`config.mk`:
```
export PLATFORM = asap7
export DESIGN_NAME = des_perm_pipe
export DESIGN_NICKNAME = d
export VERILOG_FILES = /design/src/rtl/des_perm_pipe.sv
export SDC_FILE = /design/constraint.sdc
export NUM_CORES = 1
export LEC_CHECK = 0
export ABC_CLOCK_PERIOD_IN_PS = 325
export BUFFER_PORTS_ARGS = -buffer_cell BUFx3_ASAP7_75t_R
export CORE_MARGIN = 3
export CORE_UTILIZATION = 35
export CORNER = BC
export CTS_CLUSTER_DIAMETER = 8
export DETAILED_ROUTE_END_ITERATION = 12
export SYNTH_ARGS = -nofsm -noshare
export SYNTH_HDL_FRONTEND = slang
export SYNTH_SLANG_ARGS = --single-unit
```
`constraint.sdc`:
```
# times in ps, capacitances in fF
create_clock -name clk -period 325 [get_ports clk]
set_input_delay 65 -clock clk [delete_from_list [all_inputs] [get_ports clk]]
set_output_delay 65 -clock clk [all_outputs]
set_load 0.5 [all_outputs]
```
`src/rtl/des_perm_pipe.sv`:
```
// des_perm_pipe
//   Pipelined DES P-box. Applies P, P inverse or a bypass to LANES independent
//   32-bit words and carries the result through STAGES elastic register slots
//   under a valid/ready handshake. It also keeps a saturating count of
//   delivered beats.
//
// Ports
//   clk        rising-edge clock
//   rst_n      asynchronous active-low reset
//   in_valid   input beat valid
//   in_ready   unit can accept an input beat this cycle
//   in_mode    0 = P, 1 = P inverse, 2 = bypass, 3 = bypass flagged as error
//   in_data    LANES words; lane k = in_data[32k+31:32k]
//   out_valid  output beat valid
//   out_ready  downstream accepts the output beat
//   out_data   permuted words, same lane layout as in_data
//   out_err    current output beat was issued with in_mode == 3
//   beat_cnt   delivered beats (out_valid && out_ready), saturating
//   cnt_clr    synchronous clear of beat_cnt; takes priority over a count
module des_perm_pipe #(
  parameter int LANES  = 1,
  parameter int STAGES = 2,
  parameter int CNT_W  = 16
) (
  input  logic                  clk,
  input  logic                  rst_n,
  input  logic                  in_valid,
  output logic                  in_ready,
  input  logic [1:0]            in_mode,
  input  logic [32*LANES-1:0]   in_data,
  output logic                  out_valid,
  input  logic                  out_ready,
  output logic [32*LANES-1:0]   out_data,
  output logic                  out_err,
  output logic [CNT_W-1:0]      beat_cnt,
  input  logic                  cnt_clr
);

  localparam int W = 32 * LANES;

  // DES P table: output DES bit i (1-based) takes input DES bit P_TABLE[i-1].
  // DES bit n lives at lane bit [32-n], so DES bit 1 is the lane MSB.
  localparam int P_TABLE [32] = '{16,  7, 20, 21, 29, 12, 28, 17,
                                   1, 15, 23, 26,  5, 18, 31, 10,
                                   2,  8, 24, 14, 32, 27,  3,  9,
                                  19, 13, 30,  6, 22, 11,  4, 25};

  logic [W-1:0] perm_p;
  logic [W-1:0] perm_inv;
  logic [W-1:0] perm_data;

  genvar gi, gj;

  // Pure wiring: every lane gets the same bit shuffle.
  generate
    for (gi = 0; gi < LANES; gi++) begin : g_lane
      for (gj = 0; gj < 32; gj++) begin : g_bit
        assign perm_p[32*gi + 31 - gj]               = in_data[32*gi + 32 - P_TABLE[gj]];
        assign perm_inv[32*gi + 32 - P_TABLE[gj]]    = in_data[32*gi + 31 - gj];
      end
    end
  endgenerate

  always_comb begin
    perm_data = in_data;
    case (in_mode)
      2'd0:    perm_data = perm_p;
      2'd1:    perm_data = perm_inv;
      default: perm_data = in_data;
    endcase
  end

  // Slot chain. Slot 0 receives the permuted input, the last slot drives the
  // output. A slot loads when it is empty or its content moves on this cycle,
  // so the ready chain is combinational from out_ready back to in_ready.
  logic [STAGES-1:0] valid_vec;
  logic [STAGES-1:0] err_vec;
  logic [STAGES-1:0] can_load;
  logic [W-1:0]      data_vec [STAGES];

  generate
    for (gi = 0; gi < STAGES; gi++) begin : g_slot
      logic         take;
      logic         src_valid;
      logic         src_err;
      logic [W-1:0] src_data;
      logic         slot_valid_reg;
      logic         slot_err_reg;
      logic [W-1:0] slot_data_reg;

      if (gi == STAGES - 1) begin : g_last
        assign take = out_ready;
      end else begin : g_mid
        assign take = can_load[gi+1];
      end

      if (gi == 0) begin : g_first
        assign src_valid = in_valid;
        assign src_err   = (in_mode == 2'd3);
        assign src_data  = perm_data;
      end else begin : g_chain
        assign src_valid = valid_vec[gi-1];
        assign src_err   = err_vec[gi-1];
        assign src_data  = data_vec[gi-1];
      end

      assign can_load[gi] = !slot_valid_reg || take;

      // Data only updates when a real beat arrives, so an empty slot keeps
      // its last contents and out_data holds while idle.
      always_ff @(posedge clk or negedge rst_n) begin
        if (!rst_n) begin
          slot_valid_reg <= 1'b0;
          slot_err_reg   <= 1'b0;
          slot_data_reg  <= '0;
        end else if (can_load[gi]) begin
          slot_valid_reg <= src_valid;
          if (src_valid) begin
            slot_err_reg  <= src_err;
            slot_data_reg <= src_data;
          end
        end
      end

      assign valid_vec[gi] = slot_valid_reg;
      assign err_vec[gi]   = slot_err_reg;
      assign data_vec[gi]  = slot_data_reg;
    end
  endgenerate

  assign in_ready  = can_load[0];
  assign out_valid = valid_vec[STAGES-1];
  assign out_data  = data_vec[STAGES-1];
  assign out_err   = valid_vec[STAGES-1] && err_vec[STAGES-1];

  // Delivered-beat counter.
  logic             fire;
  logic [CNT_W-1:0] beat_cnt_reg;

  assign fire = out_valid && out_ready;

  always_ff @(posedge clk or negedge rst_n) begin
    if (!rst_n) begin
      beat_cnt_reg <= '0;
    end else if (cnt_clr) begin
      beat_cnt_reg <= '0;
    end else if (fire && (beat_cnt_reg != {CNT_W{1'b1}})) begin
      beat_cnt_reg <= beat_cnt_reg + {{(CNT_W-1){1'b0}}, 1'b1};
    end
  end

  assign beat_cnt = beat_cnt_reg;

endmodule

```
==> results of run 1 <==
[path summary, 6_finish.rpt]
path / cells past startpoint / to / startpoint
worst max-delay path: 5 / beat_cnt[12] / beat_cnt[0]
worst min-delay path: 2 / beat_cnt[15] / cnt_clr
worst max register to register: 5 / beat_cnt[12] / beat_cnt[0]
worst min register to register: 1 / g_slot[0].slot_err_reg / g_slot[0].slot_err_reg
max in group asynchronous: 2 / g_slot[0].slot_data_reg[12] / rst_n
min in group asynchronous: 1 / out_data[14] / rst_n
[area by class of cell]
type / count / area share
flip-flops and latches: 84 / 0.3904
inverters: 87 / 0.04666
repair buffers: 96 / 0.1058
tie cells: 84 / 0.04505
clock inverters: 2 / 0.002145
well taps: 100 / 0.03575
clock buffers: 14 / 0.02074
multi-input cells: 291 / 0.3534
[per-layer routing]
metal | track usage | wire, um
M7 | 0 | 0
M6 | 0 | 0
M3 | 0.07839 | 635
M5 | 0.02285 | 100
M2 | 0.09403 | 549
M4 | 0.03437 | 214
[cells by family (layout without fill, tap and decap cells)]
family	Yosys count	in the layout	synth area share
compound gates	148	148	0.2369
xor+xnor	3	3	0.007219
buf+inv	117	199	0.08991
flops	84	84	0.4778
other cells	1	84	0.0006563
simple gates	140	140	0.1875
[cell usage after synthesis]
cell type / n / share of area
AND2x2: 5 / 0.0066
AND3x1: 9 / 0.012
AND4x1: 1 / 0.0015
AO21x1: 38 / 0.050
AOI211x1: 2 / 0.0053
AOI21x1: 36 / 0.063
BUFx2: 30 / 0.033
DFFASRHQNx1: 84 / 0.48
INVx1: 87 / 0.057
NAND2x1: 70 / 0.092
NOR2x1: 37 / 0.049
OA211x2: 33 / 0.058
OA21x2: 33 / 0.051
OAI21x1: 6 / 0.011
OR2x2: 3 / 0.0039
OR3x1: 4 / 0.0053
OR3x4: 1 / 0.0020
OR4x1: 7 / 0.011
OR5x1: 3 / 0.0053
TIEHIx1: 1 / 0.00066
XNOR2x2: 3 / 0.0072
[where the power goes]
| group | total, mW | switching [mW] | internal [mW] | leakage [nW] |
|---|---|---|---|---|
| Clock | 0.263 | 0.134 | 0.129 | 1.47 |
| Combinational | 0.291 | 0.138 | 0.153 | 27.1 |
| Sequential | 0.431 | 0.0367 | 0.394 | 9.68 |
[worst register-to-register path: cells and delay by family (launching register included)]
kind            cells  stage delay [ps]
compound gates      1               29
flops               1               57
simple gates        4              166
[per-stage QoR]
step           cells  power [mW]  worst slack [ps]  utilization  hold WS (ps)
6_report         758      0.9850             69.53       0.4387         22.45
5_1_grt          758       1.025             65.35       0.4387         18.90
4_1_cts          758      0.9965             70.33       0.4387         19.92
3_5_place_dp     742      0.7371             74.14       0.4287         38.11
3_3_place_gp     742      0.7350             77.35       0.4287         38.24
2_1_floorplan    576      0.6288             86.11            -         36.48
==> metrics, run 1 <==
core footprint=185.9 um^2; required time of the critical path=around 370 ps; largest net degree at the start of global routing=66; initial core utilization=0.3585; Slew HR=0.4317; clock root buffer master=BUFx4; # resized after CTS=0; endpoints failing setup=0; VDD IR max=0.002544 V; Final Wtd Congestion=between 0.5 and 0.6; clock slew at reported path FFs=20 ps; global-route wire length before repair=between 2000 and 2500 um; TritonCTS clock tree=built; Yosys Warn Count=1; setup bufs post-CTS=0; most frequent cells in the layout=BUFx3 (92), INVx1 (87), DFFASRHQNx1 (84), TIEHIx1 (84), NAND2x1 (70); area of the multi-input gates=slightly below 30 um^2; Worst Tran Pin Value=181.9 ps; CTS Hold Bufs=0; commonest non-fill, non-tap cell in the layout=BUFx3; setup tns final=0 ps; PD cells=around 12000 nW/um^2; area grow syn2layout=22.38%; Crit path largest cell delay=57 ps; Post-Synthesis Cells=493; Seq. cell area=about 32 um^2; worst skew pair latency=between 40 and 50 ps; synth unique cells=21; Worst EP arrival=between 200 and 300 ps; TritonRoute pass-1 iters=4; min-delay worst type=primary input to flop; Hold Fails Final Rpt=0; Seq/Total Area, Yosys=0.4778; CP Launch Type=flop; routed via count=4618; max-cap viol count=0; dpl cell area=79.69 um^2; Slowest cell on crit path=DFFASRHQNx1; Pins Over Slew Limit=0; clk buf depth=2; TritonCTS Sinks=84; initial drt markers=roughly 140; Synth Cell Area=about 67 um^2; crit-path cells=OR4x1 -> OR5x1 -> OR4x1 -> OR5x1 -> OA211x2; Crit path max-delay family=simple AND/OR/NAND/NOR gates; Detailed Route WL=~1500 um; Die Footprint=between 300 and 400 um^2; CP bufs+invs=0; Leak=approximately 38 nW; gr ovfl total=0; hpwl dp=1170 um; Final period util=0.7861; die height=19.80 um; nets@finish=slightly below 700; die width=19.80 um; vias in the first global route=~4.3k; # DRC=0; IO buf count=slightly below 90; layout cell share with drive strength beyond 1=0.2903; DR vias/cell=6.092; CP Class=flop to flop; unrepaired setup endpoints after global routing=no; FF+latch count, synth=84; minimum clock period=~260 ps; CP endpoint kind=flop; Ports=90; drt wl/cell=~2 um; crit path max fanout=6; Total GRT Usage=0.04615; Achievable Freq=between 3 and 4 GHz; fillcell total=approximately 950; Antenna diodes=0; number of antenna-violating nets in the routed design=0; synthesized area per cell=around 0.14 um^2; cell area after layout=around 82 um^2; row count=50; cts bufs inserted=9; FF-to-FF setup slack=just under 70 ps; H-Tree Depth=3; Clock Skew=between 3 and 4 ps; run status=completed
Power figures use the tool's default switching activity.
==> run 2: changes to the inputs <==
--- a/config.mk
+++ b/config.mk
@@ -5,7 +5,7 @@
 export SDC_FILE = /design/constraint.sdc
 export NUM_CORES = 1
 export LEC_CHECK = 0
-export ABC_CLOCK_PERIOD_IN_PS = 325
+export ABC_CLOCK_PERIOD_IN_PS = 230
 export BUFFER_PORTS_ARGS = -buffer_cell BUFx3_ASAP7_75t_R
 export CORE_MARGIN = 3
 export CORE_UTILIZATION = 35
==> constraint.sdc (replaced) <==
# times in ps, capacitances in fF
create_clock -name clk -period 230 [get_ports clk]
set_input_delay 46 -clock clk [delete_from_list [all_inputs] [get_ports clk]]
set_output_delay 46 -clock clk [all_outputs]
set_load 0.5 [all_outputs]
==> metrics, run 2 (synthesis results as in run 1) <==
run status=completed; unrepaired setup endpoints after global routing=no; routed via count=around 4.7k; core footprint=185.9 um^2; largest net degree at the start of global routing=44; Total GRT Usage=0.04678; cts bufs inserted=9; endpoints failing setup=0; P_int=0.9642 mW; Clk pwr share=0.269; TritonCTS clock tree=built; TritonRoute pass-1 iters=4; die height=approximately 20 um; Clock Skew=roughly 3.7 ps; CP endpoint kind=flop; most frequent cells in the layout=BUFx3 (99), INVx1 (87), DFFASRHQNx1 (84), TIEHIx1 (84), NAND2x1 (70); IO buf count=89; initial drt markers=between 150 and 200; clock root buffer master=BUFx4; Die Footprint=slightly below 400 um^2; DR vias/cell=about 6.2; VDD IR max=about 0.0034 V; Final period util=0.9590; area grow syn2layout=23.76%; initial core utilization=0.3585; CP Class=flop to flop; crit path max fanout=5; row count=50; Crit path largest cell delay=45 ps; fillcell total=roughly 1000; clk buf depth=2; fraction of power consumed by sequential logic=0.432; max-cap viol count=0; crit-path cells=OR4x1 -> OR5x1 -> OR4x1 -> OR5x1 -> OA211x2; clock slew at reported path FFs=between 15 and 20 ps; nets@finish=701; cell area after layout=82.48 um^2; layout cell share with drive strength beyond 1=0.2999; Hold Slack=3.477 ps; CP Launch Type=flop; die width=between 15 and 20 um; Slew HR=0.6047; setup tns final=0 ps; Achievable Freq=4.534 GHz; Detailed Route WL=approximately 1500 um; sw power=about 0.44 mW; setup bufs post-CTS=0; Hold Fails Final Rpt=0; global-route wire length before repair=2316 um; # DRC=0; Antenna diodes=0; Worst Tran Pin Value=between 100 and 150 ps; vias in the first global route=about 4.4k; hpwl dp=between 1000 and 1500 um; Ports=90; Setup WS pre-CTS=around 14 ps; Logic pwr share=0.299; PD cells=17000 nW/um^2; CTS Hold Bufs=0; worst skew pair latency=between 40 and 50 ps; setup ws final=9.438 ps; Final Wtd Congestion=roughly 0.55; required time of the critical path=274 ps; # resized after CTS=0; min-delay worst type=primary input to flop; dpl cell area=80.60 um^2; TritonCTS Sinks=84; gr ovfl total=0; drt wl/cell=about 2.0 um; minimum clock period=between 200 and 250 ps; H-Tree Depth=3; total power=around 1.4 mW; sw frac=0.3121; commonest non-fill, non-tap cell in the layout=BUFx3; Leak=39.33 nW; number of antenna-violating nets in the routed design=0; Worst EP arrival=264 ps; Pins Over Slew Limit=0; Slowest cell on crit path=DFFASRHQNx1
run 2: area by class of cell:
type	count	area, um^2	share of cell area
clock buffers	14	1.706	0.02068
clock inverters	2	0.1750	0.002121
inverters	87	3.805	0.04614
multi-input cells	291	28.82	0.3495
flip-flops and latches	84	31.84	0.3861
well taps	100	2.916	0.03535
tie cells	84	3.674	0.04455
repair buffers	105	9.535	0.1156
run 2: through the flow:
stage          std cells    util
2_1_floorplan        576       -
3_3_place_gp         751  0.4336
3_5_place_dp         751  0.4336
4_1_cts              767  0.4437
5_1_grt              767  0.4437
6_report             767  0.4437
run 2: power by group through the flow:
stage	sequential [mW]	combinational [mW]	clock (mW)
5_1_grt	0.610	0.448	0.404
3_3_place_gp	0.619	0.424	0
4_1_cts	0.607	0.428	0.387
3_5_place_dp	0.619	0.426	0
2_1_floorplan	0.614	0.275	0
6_report	0.606	0.419	0.378
run 2: worst paths after layout:
check | from | end | slack [ps] | cells past startpoint
setup / recovery | beat_cnt[0] | beat_cnt[12] | 9 | 5
hold / removal | out_ready | out_valid | 3 | 2
setup reg to reg | beat_cnt[0] | beat_cnt[12] | 9 | 5
hold reg to reg | g_slot[0].slot_err_reg | g_slot[0].slot_err_reg | 38 | 1
max in group asynchronous | rst_n | beat_cnt[8] | 163 | 2
min in group asynchronous | rst_n | g_slot[0].slot_data_reg[14] | 5 | 1
run 2: metal layers:
layer	up-vias	GRT usage	routed length [um]
M1	1840	-	-
M2	2630	0.09460	559
M3	212	0.07915	627
M4	54	0.03328	203
M5	0	0.02601	115
M6	0	0	0
M7	-	0	0
run 2: worst max-delay path, delay by kind of cell (launching register included):
kind	cells	cell delay, ps
AO/OA/AOI/OAI	1	28
flip-flops	1	45
AND/OR/NAND/NOR	4	142
==> run 3: changes to the inputs <==
--- a/config.mk
+++ b/config.mk
@@ -12,6 +12,7 @@
 export CORNER = BC
 export CTS_CLUSTER_DIAMETER = 8
 export DETAILED_ROUTE_END_ITERATION = 12
+export PLACE_DENSITY_LB_ADDON = 0.1
 export SYNTH_ARGS = -nofsm -noshare
 export SYNTH_HDL_FRONTEND = slang
 export SYNTH_SLANG_ARGS = --single-unit
==> metrics, run 3 (synthesis results as in run 1) <==
drt wl/cell=roughly 2 um; Worst Tran Pin Value=~120 ps; total power=1.370 mW; largest net degree at the start of global routing=42; setup bufs post-CTS=0; M3 routed WL=just under 700 um; endpoints failing setup=0; # DRC=0; TritonCTS clock tree=built; global-route wire length before repair=roughly 2400 um; PD cells=around 17000 nW/um^2; routed via count=around 4.8k; clk buf depth=2; Detailed Route WL=about 1600 um; initial core utilization=0.3585; crit path max fanout=4; Slew HR=0.6361; CTS Hold Bufs=0; run status=completed; min-delay worst type=primary input to flop; cts bufs inserted=9; core footprint=between 150 and 200 um^2; required time of the critical path=265 ps; Total GRT Usage=0.04888; Antenna diodes=0; Achievable Freq=~4.6 GHz; initial drt markers=around 130; Seq. cell area=around 32 um^2; Hold Fails Final Rpt=0; Cells after DPL=between 700 and 800; Ports=90; die width=between 15 and 20 um; wl on M2=around 580 um; TritonRoute pass-1 iters=3; fillcell total=1043; CP endpoint kind=flop; Leak=around 39 nW; Die Footprint=just under 400 um^2; area of the multi-input gates=28.82 um^2; die height=between 15 and 20 um; Pins Over Slew Limit=0; number of antenna-violating nets in the routed design=0; worst skew pair latency=around 48 ps; clock root buffer master=BUFx4; CP Class=flop to flop; setup tns final=0 ps; Worst EP arrival=around 250 ps; Layout Cells excl Fill=between 700 and 800; setup ws final=approximately 14 ps; clock slew at reported path FFs=roughly 19 ps; DR vias/cell=between 6 and 7; IO buf count=89; vias in the first global route=~4.5k; Clock Skew=~2.9 ps; # resized after CTS=0; CP Launch Type=flop; commonest non-fill, non-tap cell in the layout=BUFx3; area grow syn2layout=23.72%; H-Tree Depth=3; VDD IR max=~0.0039 V; nets@finish=slightly above 700; Setup WS pre-CTS=15.91 ps; most frequent cells in the layout=BUFx3 (102), INVx1 (87), DFFASRHQNx1 (84), TIEHIx1 (84), NAND2x1 (70); TritonCTS Sinks=84; unrepaired setup endpoints after global routing=no; row count=50; layout cell share with drive strength beyond 1=0.3009; hpwl dp=approximately 1200 um; minimum clock period=215.9 ps; Final Wtd Congestion=0.5484; max-cap viol count=0; DR WL M4=approximately 200 um; Final period util=0.9386; gr ovfl total=0
run 3: report_power, final:
| part | leakage, nW | internal, mW | switching, mW | total (mW) |
|---|---|---|---|---|
| Sequential | 9.68 | 0.556 | 0.0483 | 0.604 |
| Clock | 1.26 | 0.151 | 0.194 | 0.345 |
| Combinational | 28.4 | 0.220 | 0.200 | 0.421 |
| Total | 39.4 | 0.927 | 0.442 | 1.37 |
run 3: critical path, stage by stage (launching register included):
cell,delay [ps]
DFFASRHQNx1,45
OR4x1,36
OR5x1,34
BUFx3,18
OR4x1,33
OR3x1,27
AOI21x1,10
run 3: worst paths after layout:
kind	start	endpoint	slack, ps	depth (start not counted)
worst min register to register	g_slot[0].slot_err_reg	g_slot[0].slot_err_reg	38	1
worst max register to register	beat_cnt[0]	beat_cnt[15]	14	6
worst min-delay path	cnt_clr	beat_cnt[15]	3	2
worst max-delay path	beat_cnt[0]	beat_cnt[15]	14	6
min in group asynchronous	rst_n	beat_cnt[15]	4	1
max in group asynchronous	rst_n	g_slot[0].slot_data_reg[2]	156	2
run 3: per-stage QoR:
step | hold WS [ps] | utilization | cell area [um^2]
final | 3.176 | 0.4435 | 82.45
after global routing | 0.4909 | 0.4435 | 82.45
after CTS | 0.9226 | 0.4435 | 82.45
after detailed placement | 38.53 | 0.4350 | 80.86
after global placement | 38.06 | 0.4350 | 80.86
after floorplan | 29.10 | - | 70.28
run 3: metal layers:
metal  share of wire  track usage  vias up
M1                 -            -     1844
M2              0.37       0.1004     2639
M3              0.44      0.08705      211
M4              0.13      0.03128       60
M5             0.063      0.02305        2
M6                 0            0        0
M7                 0            0        -
run 3: layout make-up:
type,count,area share
inverters,87,0.04615
clock buffers,11,0.01609
multi-input cells,291,0.3496
clock inverters,3,0.003183
tie cells,84,0.04456
repair buffers,108,0.1188
well taps,100,0.03537
flip-flops and latches,84,0.3862
